### src/rtl/fetch_unit.sv
// Instruction fetch front end: one outstanding imem request, 1-entry skid buffer, redirect squash.
// First valid_dec 2 cycles after reset with 1-cycle memory; pc_stall holds the output slot and parks one return in the skid.
module fetch_unit #(
  parameter logic [31:0] RESET_PC  = 32'h0000_0000,
  parameter logic [31:0] NOP_INSTR = 32'h0000_0013
) (
  input  logic        clk,
  input  logic        rst,
  input  logic        pc_stall,
  input  logic        flush_fe,
  input  logic [31:0] redirect_target,
  output logic        imem_req,
  output logic [31:0] imem_addr,
  input  logic        imem_gnt,
  input  logic        imem_rvalid,
  input  logic [31:0] imem_rdata,
  output logic        valid_dec,
  output logic [31:0] instr_dec,
  output logic [31:0] pc_dec
);

  typedef enum logic [1:0] {IDLE = 2'd0, WAIT = 2'd1, DROP = 2'd2} state_t;

  state_t      state;
  state_t      state_nxt;
  logic [31:0] pc_q;
  logic [31:0] req_pc;
  logic        skid_valid;
  logic [31:0] skid_instr;
  logic [31:0] skid_pc;
  logic        accept;
  logic        consume;

  // A full skid means the output is blocked, so no new fetch is launched.
  assign imem_req  = (state == IDLE) && !skid_valid && !flush_fe && !rst;
  assign imem_addr = pc_q;
  assign accept    = imem_req && imem_gnt;
  assign consume   = valid_dec && !pc_stall;

  always_ff @(posedge clk) begin
    if (rst) begin
      state <= IDLE;
    end else begin
      state <= state_nxt;
    end
  end

  always_comb begin
    state_nxt = state;
    case (state)
      IDLE: begin
        if (accept) state_nxt = WAIT;
      end
      WAIT: begin
        // A return in the flush cycle is dropped here, so go straight back to IDLE.
        if (imem_rvalid)   state_nxt = IDLE;
        else if (flush_fe) state_nxt = DROP;
      end
      DROP: begin
        if (imem_rvalid) state_nxt = IDLE;
      end
      default: state_nxt = IDLE;
    endcase
  end

  always_ff @(posedge clk) begin
    if (rst) begin
      pc_q       <= RESET_PC;
      req_pc     <= 32'd0;
      valid_dec  <= 1'b0;
      instr_dec  <= NOP_INSTR;
      pc_dec     <= 32'd0;
      skid_valid <= 1'b0;
      skid_instr <= 32'd0;
      skid_pc    <= 32'd0;
    end else begin
      if (flush_fe) begin
        pc_q <= redirect_target & 32'hFFFF_FFFC;
      end else if (accept) begin
        pc_q <= pc_q + 32'd4;
      end

      if (accept) begin
        req_pc <= pc_q;
      end

      if (flush_fe) begin
        valid_dec  <= 1'b0;
        instr_dec  <= NOP_INSTR;
        skid_valid <= 1'b0;
      end else if (skid_valid && consume) begin
        valid_dec  <= 1'b1;
        instr_dec  <= skid_instr;
        pc_dec     <= skid_pc;
        skid_valid <= 1'b0;
      end else if ((state == WAIT) && imem_rvalid) begin
        if (!valid_dec || consume) begin
          valid_dec <= 1'b1;
          instr_dec <= imem_rdata;
          pc_dec    <= req_pc;
        end else begin
          skid_valid <= 1'b1;
          skid_instr <= imem_rdata;
          skid_pc    <= req_pc;
        end
      end else if (consume) begin
        valid_dec <= 1'b0;
        instr_dec <= NOP_INSTR;
      end
    end
  end

  a_skid_implies_out: assert property (@(posedge clk) disable iff (rst)
    skid_valid |-> valid_dec);
  a_single_outstanding: assert property (@(posedge clk) disable iff (rst)
    (state != IDLE) |-> !imem_req);
  a_idle_rvalid_ignored: assert property (@(posedge clk) disable iff (rst)
    ((state == IDLE) && imem_rvalid && !valid_dec) |=> !valid_dec);

endmodule

### config.mk
export PLATFORM = asap7
export DESIGN_NAME = fetch_unit
export DESIGN_NICKNAME = d
export VERILOG_FILES = /design/src/rtl/fetch_unit.sv
export SDC_FILE = /design/constraint.sdc
export NUM_CORES = 1
export LEC_CHECK = 0
export BUFFER_PORTS_ARGS = -buffer_cell BUFx2_ASAP7_75t_R
export CORE_MARGIN = 2.5
export CORE_UTILIZATION = 50
export CORNER = TC
export DETAILED_ROUTE_END_ITERATION = 12
export GPL_ROUTABILITY_DRIVEN = 0
export PLACE_DENSITY = 0.73
export SYNTH_ARGS = -nofsm -noshare
export SYNTH_HDL_FRONTEND = slang
export SYNTH_SLANG_ARGS = --single-unit
### constraint.sdc
# times in ps, capacitances in fF
create_clock -name clk -period 430 [get_ports clk]
set_clock_uncertainty 15 [all_clocks]
set_input_delay 43 -clock clk [delete_from_list [all_inputs] [get_ports clk]]
set_output_delay 43 -clock clk [all_outputs]
set_load 2 [all_outputs]
# [Word level (Yosys, flattened, before mapping)]
# Index checks and enable logic that the tools add are counted.
[totals] elab_cells=63 inputBits=70 ff_bits=196 out_inout_bits=98
[op_classes] n_eq_ne=6 reduce_logical=25 bitwise_logic=3 add_sub_neg=1 muxes=18
[op_table] cell="$mux W32" n=9
[op_table] cell="$add A32 B3 Y32 const B" n=1
[op_table] cell="$mux W2" n=4
[op_table] cell="$logic_and A1 B1 Y1" n=7
[op_table] cell="$pmux W2 S3" n=1
[op_table] cell="$reduce_and A3 Y1" n=2
[op_table] cell="$reduce_bool A2 Y1" n=3
[op_table] cell="$logic_not A1 Y1" n=5
[op_table] cell="$mux W1" n=4
[op_table] cell="$ne A2 B2 Y1 const B" n=2
[op_table] cell="$reduce_and A2 Y1" n=2
[op_table] cell="$reduce_and A4 Y1" n=1
[op_table] cell="$ne A3 B2 Y1 const B" n=1
[op_table] cell="$ne A3 B3 Y1 const B" n=1
[op_table] cell="$not A1 Y1" n=3
[op_table] cell="$reduce_bool A3 Y1" n=1
[op_table] cell="$reduce_or A3 Y1" n=1
[op_table] cell="$eq A2 B1 Y1 const B" n=1
[op_table] cell="$eq A2 B2 Y1 const B" n=1
[op_table] cell="$logic_not A2 Y1" n=1
[op_table] cell="$reduce_or A2 Y1" n=1
[op_table] cell="$logic_or A1 B1 Y1" n=1

# [Logic depth before layout (Yosys ltp)]
# Gate-level depths: netlist (run 1).
[logic_depth] word_depth=7 ltp_mapped=8 depth_no_buf=5

# [Worst setup path before layout (run 1)]
# Ideal clock, no wire load.
[synth_path] path_type="register to register" startpoint="register pc_q[3], in the netlist imem_addr[3]" endpoint="register pc_q[30], in the netlist imem_addr[30]" path_buffers=1 path_stages_with_launch=7 period_less_slack_ps=309.6 setup_ps=20.0 t_required_ps=395.0 t_arrival_ps=274.6 slack_ps=120.4 cell_sequence="DFFHQNx1 > OR5x1 > OR4x1 > BUFx6f > OR3x1 > XNOR2x2 > AO21x1"
[synth_via] elab_chain_len=3
[synth_rtl] item="start: declaration" line="26" source="logic [31:0] pc_q;"
[synth_rtl] item="start signal: assignment" line="78" source="pc_q <= redirect_target & 32'hFFFF_FFFC;"
[synth_rtl] item="start signal: assignment" line="80" source="pc_q <= pc_q + 32'd4;"
[synth_rtl] item="$add A32 B3 Y32" line="80"
[synth_rtl] item="$mux W32" line="79" source="end else if (accept) begin"
[synth_rtl] item="$mux W32" line="77" source="if (flush_fe) begin"
# Every way passes these cells. The select of a mux whose other input is x is not followed.
# A chain may end at the register's enable or synchronous reset.

# [Worst setup path after layout (run 1)]
[layout_path] startpoint="register valid_dec" endpoint="register instr_dec[6]"
[layout_via] elab_chain_len=4 word_cells_on_any_way=8 classes_between="eq/ne: 1; mux: 1; reduce/logical: 6"
[layout_rtl] item="start: declaration" line="17" source="output logic valid_dec,"
[layout_rtl] item="start signal: assignment" line="70" source="valid_dec <= 1'b0;"
[layout_rtl] item="start signal: assignment" line="88" source="valid_dec <= 1'b0;"
[layout_rtl] item="start signal: assignment" line="92" source="valid_dec <= 1'b1;"
[layout_rtl] item="$logic_and A1 B1 Y1 or $logic_not A1 Y1 (tied branches)" line="38, 97"
[layout_rtl] item="$logic_and A1 B1 Y1 or $logic_or A1 B1 Y1 (tied branches)" line="91, 97"
[layout_rtl] item="$ne A3 B2 Y1 (no line) or $reduce_bool A3 Y1 (tied branches)"
[layout_rtl] item="$reduce_and A2 Y1 (no line)"
[layout_rtl] item="end signal: assignment" line="93" source="instr_dec <= skid_instr;"
[layout_rtl] item="end signal: assignment" line="99" source="instr_dec <= imem_rdata;"
[layout_rtl] item="end: declaration" line="18" source="output logic [31:0] instr_dec,"
# Several ways; a longest one is shown, not always the timed one.

==> flow_metrics.py, run 1 <==
metrics = {
    "timing": {
        "min_period_ps": 361.3,
        "setup_viol": 0,
        "rsz0062_at_grt": "false",
        "finalHoldViolations": 0,
        "tns_ps": 0,
        "drv_slew": 0,
        "fin_ws_ps": 68.74,
        "relSlewSlack_pct": 27.48,
        "period_share_pct": 84.01,
        "tightest_slew_ps": 232.1,
        "timing.fmax_ghz": 2.768,
    },
    "logic_synthesis": {
        "synthCells": 1008,
        "yosys.area.top_type": "DFFHQNx1",
        "synth_top_area_share_pct": 41.83,
        "synth_comb_area_leader": "compound AO/OA/AOI/OAI gates",
        "synth_compound_area_share_pct": 28.76,
        "synth_cell_types": 32,
        "synth_area_leaders": "DFFHQNx1 (42%), OA211x2 (11%), NAND2x1 (8.5%)",
        "ys_ff_latch": 188,
        "synthSimpleGateAreaFrac_pct": 19.15,
        "yosys.area_share.xor_xnor_pct": 0.6231,
        "syn_area_um2": 131.0,
        "syn_avg_cell_area_um2": 0.1300,
        "seq_area_frac_synth_pct": 41.83,
        "yosysWarnings": 1,
        "yosys.area_share.adder_pct": 0,
    },
    "routing": {
        "wl_mm": 3.033,
        "drc_errors": 0,
        "drtAntennaViolNets": 0,
        "vias": 9852,
        "drt_iter0_drc": 249,
        "drt-pass1-iter-count": 4,
        "routedWlPerCell_um": 2.203,
        "viasPerCell": 7.155,
    },
    "cts": {
        "post_cts_resize_count": 0,
        "h-tree-depth": 4,
        "cts.clk_slew.worst_paths_ps": 20,
        "clk_path_buf_depth": 2,
        "clkSinkCount": 188,
        "cts_tree": "done",
        "cts_buffers": 17,
        "cts_root_buf": "BUFx4",
        "clkLatencyLatePin_ps": 86,
    },
    "finish": {
        "final_area_um2": 156.9,
        "final_cell_mix": "BUFx2 (293), DFFHQNx1 (188), INVx1 (135)",
        "fin_util_pct": 60.99,
        "final_common_cell": "BUFx2",
        "fillCellCount": 1358,
        "syn2layout_area_growth_pct": 19.70,
        "diodes": 0,
        "drive_above_1_share_pct": 42.97,
        "finalNetCount": 1317,
    },
    "critical_path": {
        "r2r-start": "valid_dec",
        "required_ps": 487,
        "reg2regPathDepth": 6,
        "r2r_slack_ps": 69,
        "arrival_ps": 419,
        "reg2reg_to": "instr_dec[6]",
        "end_kind": "flip-flop",
        "cp-start-kind": "flip-flop",
        "crit_fanout": 58,
        "crit_type": "flip-flop to flip-flop",
    },
    "min_path": {
        "worstHoldEndpoint": "imem_addr[15]",
        "hp-class": "input pin to flip-flop",
        "min_from": "redirect_target[15]",
        "worstHoldPathCells": 4,
    },
    "pwr": {
        "peakVddDrop_v": 0.002587,
        "sw_frac_of_total_pct": 24.77,
        "pwr-share-comb_pct": 10.5,
        "switching_power_mw": 0.2702,
        "p_leak_nw": 146.0,
        "pwr-share-clk_pct": 39.6,
        "pwr-share-seq_pct": 49.9,
        "power_density_mw_per_mm2": 6953,
        "p_int_mw": 0.8203,
    },
    "status": {
        "status": "completed",
    },
    "grt": {
        "grt_max_degree": 91,
        "overflow": 0,
        "track_usage_pct": 7.901,
        "first_global_vias": 8776,
        "grt_pass1_wl_mm": 4.675,
    },
    "floorplanning": {
        "fp.dieH_um": 21.19,
        "io-pin-count": 168,
        "start_util_pct": 50.95,
        "core_area_um2": 257.2,
        "dieArea_um2": 449.0,
        "rows": 59,
        "die_width_um": 21.19,
    },
    "placed_design": {
        "dp_hpwl_mm": 2.065,
        "io_buffers": 161,
        "pre_cts_ws_ps": 87.64,
        "detailed_place.area_um2": 141.4,
    },
    "job": {
        "cap_violations": 0,
    },
}
-- critical path, cell delays in order (launching register included) --
cell      delay [ps]
DFFHQNx1          87
NOR3x1            26
BUFx3             67
NOR2x1            31
AO21x1            30
OAI22x1           16
AND2x2            27
-- registers in the layout, summed over array words and instances, names as in the netlist --
register,count
instr_dec,32
skid_instr,32
imem_addr,30
pc_dec,30
req_pc,30
skid_pc,30
state,2
skid_valid,1
valid_dec,1
-- cell usage after synthesis --
cell	number
OA21x2	33
NAND3x1	1
AND4x1	3
OA31x2	1
OR5x1	5
OAI21x1	6
XNOR2x2	4
AND2x2	35
NOR3x1	2
OR4x1	19
OAI22x1	33
AO32x1	17
AO221x1	1
BUFx3	5
DFFHQNx1	188
AO31x2	1
AOI211x1	33
NAND2x1	127
AO22x1	5
AND3x1	8
AOI22x1	2
TIELOx1	1
OR3x1	21
OA211x2	123
AOI21x1	12
BUFx2	83
OR2x2	6
INVx1	136
NOR2x1	52
AO21x1	43
BUFx6f	1
XNOR2x1	1
-- final cells by class --
cell class | count | area [µm²] | share of cell area [%]
inverters | 136 | 5.963 | 3.801
multi-input cells | 594 | 63.60 | 40.54
clock buffers | 23 | 4.578 | 2.918
well taps | 118 | 3.441 | 2.194
flip-flops and latches | 188 | 54.82 | 34.95
clock inverters | 8 | 1.458 | 0.9295
tie cells | 4 | 0.1750 | 0.1115
repair buffers | 306 | 22.83 | 14.56
-- cells by family after synthesis --
kind of cell	Yosys count
buf+inv	225
simple gates	279
compound gates	310
xor+xnor	5
flops	188
other cells	1
-- power groups by stage --
stage / clock, mW / combinational, mW / sequential (mW)
4_1_cts: 0.437 / 0.114 / 0.544
6_report: 0.432 / 0.114 / 0.544
2_1_floorplan: 0 / 0.0724 / 0.558
3_5_place_dp: 0 / 0.0941 / 0.563
3_3_place_gp: 0 / 0.0934 / 0.563
5_1_grt: 0.451 / 0.121 / 0.544
-- how the worst max path moves through the flow --
| stage | from | endpoint | depth (start not counted) |
|---|---|---|---|
| final | valid_dec | instr_dec[6] | 6 |
| after global routing | valid_dec | instr_dec[6] | 6 |
| after CTS | imem_addr[3] | imem_addr[20] | 5 |
| after detailed placement | imem_addr[3] | imem_addr[20] | 5 |
| after global placement | imem_addr[3] | imem_addr[20] | 5 |
| after floorplan | imem_addr[3] | imem_addr[30] | 6 |
-- per-stage QoR --
step	power (mW)	std cells	hold WS [ps]
global placement	0.6560	1217	43.20
detailed placement	0.6567	1217	42.97
floorplan	0.6304	1011	34.33
finish	1.091	1377	1.915
CTS	1.095	1375	0.1270
global route	1.115	1377	0.4054
-- routing by layer --
layer  track usage, %  wire length, µm
M3              14.79             1404
M7                  0                0
M2              18.05             1178
M5              2.558              134
M6                  0                0
M4              3.241              315
-- what timing repair did --
item / in CTS / in global routing
hold buffers: 127 / 2
setup buffers: 0 / 0
endpoints found under the hold margin: 98 / 6
(Power assumes the default switching activity.)
==> run 2, diff against run 1 <==
--- a/config.mk
+++ b/config.mk
@@ -11,7 +11,7 @@
 export CORNER = TC
 export DETAILED_ROUTE_END_ITERATION = 12
 export GPL_ROUTABILITY_DRIVEN = 0
-export PLACE_DENSITY = 0.73
+export PLACE_DENSITY = 0.76
 export SYNTH_ARGS = -nofsm -noshare
 export SYNTH_HDL_FRONTEND = slang
 export SYNTH_SLANG_ARGS = --single-unit
==> constraint.sdc (replaced) <==
# times in ps, capacitances in fF
create_clock -name clk -period 330 [get_ports clk]
set_clock_uncertainty 15 [all_clocks]
set_input_delay 33 -clock clk [delete_from_list [all_inputs] [get_ports clk]]
set_output_delay 33 -clock clk [all_outputs]
set_load 2 [all_outputs]
==> run 2 against run 1 <==
Worst setup slack worse by 67 ps. Non-clock buffer count increased by 85. Routed wire length is 5.1% higher. Hold slack better by 0.48 ps. Sequential share of layout area fell by 1.6 points. Via count increased by 5.0%. Sequential cell count did not move. Combinational power up 48%.
==> flow_metrics.py, run 2 (synthesis gave the netlist of run 1 again) <==
metrics = {
    "finish": {
        "diodes": 0,
        "final_common_cell": "BUFx2",
        "reg.largest.list": "instr_dec (32), skid_instr (32)",
        "final_cell_mix": "BUFx2 (349), DFFHQNx1 (187), INVx1 (134)",
        "fillCellCount": 1251,
        "regArea_um2": 54.84,
        "final_area_um2": 164.5,
        "syn2layout_area_growth_pct": 25.50,
        "finalNetCount": 1403,
        "drive_above_1_share_pct": 46.77,
        "stdcell_count": 1463,
        "multiInputGateArea_um2": 63.71,
    },
    "critical_path": {
        "crit_type": "flip-flop to flip-flop",
        "arrival_ps": 384,
        "crit_fanout": 48,
        "required_ps": 386,
        "cp-start-kind": "flip-flop",
        "reg2regPathDepth": 7,
        "end_kind": "flip-flop",
    },
    "routing": {
        "viasPerCell": 7.072,
        "route.m3.wl_mm": 1.511,
        "highest_layer": "M5",
        "vias": 10346,
        "m2_length_mm": 1.158,
        "drc_errors": 0,
        "drt-pass1-iter-count": 4,
        "wl_mm": 3.187,
        "routedWlPerCell_um": 2.178,
        "route.m4.wl_um": 382,
        "drt_iter0_drc": 290,
        "drtAntennaViolNets": 0,
    },
    "grt": {
        "grt_max_degree": 49,
        "grt_pass1_wl_mm": 4.866,
        "first_global_vias": 9264,
        "track_usage_pct": 8.215,
        "overflow": 0,
    },
    "floorplanning": {
        "core_area_um2": 257.2,
        "io-pin-count": 168,
        "dieArea_um2": 449.0,
        "rows": 59,
        "start_util_pct": 50.95,
        "fp.dieH_um": 21.19,
        "die_width_um": 21.19,
    },
    "cts": {
        "cts_tree": "done",
        "h-tree-depth": 4,
        "clkSinkCount": 188,
        "clk_path_buf_depth": 2,
        "cts_buffers": 17,
        "clkLatencyLatePin_ps": 86,
        "cts_root_buf": "BUFx4",
        "cts.clk_slew.worst_paths_ps": 20,
    },
    "job": {
        "cap_violations": 0,
    },
    "timing": {
        "timing.fmax_ghz": 3.048,
        "finalHoldViolations": 0,
        "relSlewSlack_pct": 64.69,
        "setup_viol": 0,
        "rsz0062_at_grt": "true",
        "drv_slew": 0,
        "min_period_ps": 328.0,
        "period_share_pct": 99.41,
        "tightest_slew_ps": 113.0,
        "tns_ps": 0,
    },
    "min_path": {
        "worstHoldPathCells": 6,
        "hp-class": "input pin to flip-flop",
    },
    "status": {
        "status": "completed",
    },
    "pwr": {
        "total_power_mw": 1.431,
        "power_density_mw_per_mm2": 8704,
        "p_leak_nw": 159.7,
        "peakVddDrop_v": 0.003088,
    },
    "placed_design": {
        "io_buffers": 161,
        "dp_hpwl_mm": 2.161,
        "detailed_place.area_um2": 144.5,
        "placedCellCount": 1243,
    },
}
run 2: path summary, 6_finish.rpt:
path / startpoint / to / slack, ps
hold reg to reg: pc_dec[30] / pc_dec[30] / 43
setup reg to reg: state[0] / skid_instr[4] / 2
setup / recovery: state[0] / skid_instr[4] / 2
hold / removal: imem_rdata[7] / instr_dec[7] / 2
run 2: layer usage:
metal,vias to the layer above,track usage (%)
M2,5426,18.17
M1,4090,-
M6,0,0
M7,-,0
M5,0,2.541
M3,699,15.99
M4,131,3.318
run 2: critical path, cell delays in order (launching register included):
cell      delay, ps
DFFHQNx1         65
INVx2            24
NAND2x1          18
OR4x1            55
BUFx10           39
NAND2x1          25
OA211x2          30
BUFx2            18
run 2: layout make-up:
type                    instances  share of cell area [%]
clock inverters                 9                  0.9131
clock buffers                  22                   2.739
tie cells                       4                  0.1064
flip-flops and latches        188                   33.34
inverters                     136                   3.635
repair buffers                391                   18.43
multi-input cells             595                   38.74
well taps                     118                   2.092
run 2: through the flow:
stage	utilization [%]	hold WS, ps	setup slack (ps)
2_1_floorplan	-	24.33	20.37
3_3_place_gp	56.16	42.95	14.35
3_5_place_dp	56.16	43.50	12.40
4_1_cts	63.63	0.04199	5.061
5_1_grt	63.94	0.01692	-2.500
6_report	63.94	2.396	1.952
run 2: timing repair:
action,in CTS,in global routing
endpoints found under the hold margin,98,5
resized for setup,0,4
setup endpoints to repair,0,50
setup buffers,0,2
hold buffers,181,5
run 2: power breakdown:
part | internal [mW] | switching [mW]
Combinational | 0.0850 | 0.0835
Clock | 0.299 | 0.261
Sequential | 0.692 | 0.0107
==> run 3, diff against run 2 <==
--- a/config.mk
+++ b/config.mk
@@ -12,6 +12,7 @@
 export DETAILED_ROUTE_END_ITERATION = 12
 export GPL_ROUTABILITY_DRIVEN = 0
 export PLACE_DENSITY = 0.76
+export SETUP_SLACK_MARGIN = 30.0
 export SYNTH_ARGS = -nofsm -noshare
 export SYNTH_HDL_FRONTEND = slang
 export SYNTH_SLANG_ARGS = --single-unit
==> constraint.sdc (replaced) <==
# times in ps, capacitances in fF
create_clock -name clk -period 330 [get_ports clk]
set_clock_uncertainty 15 [all_clocks]
set_input_delay 16.5 -clock clk [delete_from_list [all_inputs] [get_ports clk]]
set_output_delay 16.5 -clock clk [all_outputs]
set_load 2 [all_outputs]
==> run 3 against run 2 <==
First-iteration DRC count fell by 16%. Largest power group unchanged. Hold slack worse by 0.89 ps. Sequential share of layout area fell by 1.4 points.
==> flow_metrics.py, run 3 (synthesis gave the netlist of run 1 again) <==
metrics = {
    "status": {
        "status": "completed",
    },
    "floorplanning": {
        "fp.dieH_um": 21.19,
        "rows": 59,
        "io-pin-count": 168,
        "core_area_um2": 257.2,
        "start_util_pct": 50.95,
        "dieArea_um2": 449.0,
        "die_width_um": 21.19,
    },
    "grt": {
        "overflow": 0,
        "track_usage_pct": 8.786,
        "grt_max_degree": 77,
        "first_global_vias": 9759,
        "grt_pass1_wl_mm": 5.188,
    },
    "timing": {
        "rsz0062_at_grt": "true",
        "timing.fmax_ghz": 3.269,
        "relSlewSlack_pct": 37.43,
        "tns_ps": 0,
        "fin_hold_ws_ps": 1.506,
        "min_period_ps": 305.9,
        "setup_viol": 0,
        "finalHoldViolations": 0,
        "tightest_slew_ps": 200.2,
        "fin_ws_ps": 24.11,
        "drv_slew": 0,
        "period_share_pct": 92.69,
    },
    "routing": {
        "drtAntennaViolNets": 0,
        "wl_mm": 3.429,
        "drt_iter0_drc": 244,
        "drt-pass1-iter-count": 6,
        "routedWlPerCell_um": 2.230,
        "vias": 10845,
        "viasPerCell": 7.051,
        "drc_errors": 0,
    },
    "critical_path": {
        "crit_chain": "BUFx3 -> OR3x1 -> BUFx10 -> OA211x2 -> AOI211x1",
        "cp-start-kind": "flip-flop",
        "crit_fanout": 66,
        "crit_cells": 5,
        "path_delay_family": "compound AO/OA/AOI/OAI gates",
        "critical-path-slowest-cell": "DFFHQNx2",
        "crit_buf_inv": 2,
        "cpPeakStageDelay_ps": 70,
        "crit_type": "flip-flop to flip-flop",
        "reg2regPathDepth": 5,
        "arrival_ps": 358,
        "required_ps": 382,
        "end_kind": "flip-flop",
    },
    "cts": {
        "clkLatencyLatePin_ps": 88,
        "cts.clk_slew.worst_paths_ps": 18,
        "clk_path_buf_depth": 2,
        "h-tree-depth": 4,
        "clkSinkCount": 188,
        "cts_buffers": 17,
        "cts_tree": "done",
        "cts_root_buf": "BUFx4",
    },
    "pwr": {
        "p_leak_nw": 168.4,
        "power_density_mw_per_mm2": 8788,
        "peakVddDrop_v": 0.004642,
    },
    "placed_design": {
        "detailed_place.area_um2": 143.9,
        "pre_cts_ws_ps": 15.95,
        "io_buffers": 161,
        "dp_hpwl_mm": 2.130,
    },
    "finish": {
        "drive_above_1_share_pct": 50.21,
        "reg.largest.list": "instr_dec (32), skid_instr (32)",
        "final_cell_mix": "BUFx2 (407), DFFHQNx1 (187), INVx1 (135)",
        "diodes": 0,
        "final_common_cell": "BUFx2",
        "final_area_um2": 171.4,
        "fillCellCount": 1211,
        "finalNetCount": 1477,
        "syn2layout_area_growth_pct": 30.83,
    },
    "job": {
        "cap_violations": 0,
    },
    "min_path": {
        "worstHoldPathCells": 7,
        "hp-class": "input pin to flip-flop",
    },
}
==> run 3: cell count changes in the layout (fill, tap and decap cells not counted), moves of 2 or more <==
cell     delta
BUFx6f      -7
BUFx3      +15
BUFx2      +58
NAND2x1     -5
INVx3       -2
BUFx24      +2
NAND2x2     +5
OA211x2     +2
==> run 3: per-stage QoR <==
stage | instances | power [mW] | utilization [%]
4_1_cts | 1522 | 1.506 | 65.81
3_5_place_dp | 1238 | 0.8620 | 55.95
2_1_floorplan | 1011 | 0.8213 | -
6_report | 1538 | 1.507 | 66.66
5_1_grt | 1538 | 1.536 | 66.66
3_3_place_gp | 1238 | 0.8608 | 55.95
==> run 3: worst paths after layout <==
| path | from | endpoint | slack [ps] |
|---|---|---|---|
| min | redirect_target[24] | imem_addr[24] | 2 |
| max | skid_valid | pc_dec[6] | 24 |
| max reg2reg | skid_valid | pc_dec[6] | 24 |
| min reg2reg | pc_dec[20] | pc_dec[20] | 43 |
==> run 3: area by class of cell <==
type	count	area, µm²	area share, %
flip-flops and latches	188	54.84	31.98
clock buffers	23	5.074	2.959
tie cells	4	0.1750	0.1020
clock inverters	9	1.371	0.7994
inverters	136	5.963	3.478
repair buffers	463	36.11	21.06
multi-input cells	597	64.47	37.61
well taps	118	3.441	2.007
==> run 3: metal layers <==
layer | vias up | wire (µm) | share of wire (%) | global-route usage (%)
M6 | 0 | 0 | 0 | 0
M1 | 4244 | - | - | -
M2 | 5717 | 1216 | 35 | 19.17
M3 | 739 | 1644 | 48 | 17.42
M5 | 2 | 147 | 4.3 | 2.628
M7 | - | 0 | 0 | 0
M4 | 143 | 420 | 12 | 3.514
==> run 3: where the power goes <==
part           internal (mW)  switching [mW]
Clock                  0.341           0.274
Combinational         0.0986          0.0901
Sequential             0.691          0.0104
Total                   1.13           0.375
==> run 3: worst register-to-register path: cells and delay by family, from the launching register on <==
family,cells,stage delay (ps)
and+or+nand+nor,1,32
AOI/OAI and AO/OA,2,108
buffers and inverters,2,62
DFF,1,70
==> run 3: repair_timing <==
| action | CTS | global route |
|---|---|---|
| endpoints found under the hold margin | 109 | 2 |
| hold buffers | 243 | 2 |
| setup buffers | 5 | 13 |
| endpoints found under the setup margin | 88 | 121 |
| pin swaps | 5 | 15 |
| gates cloned | 4 | 1 |
| resized for setup | 8 | 14 |
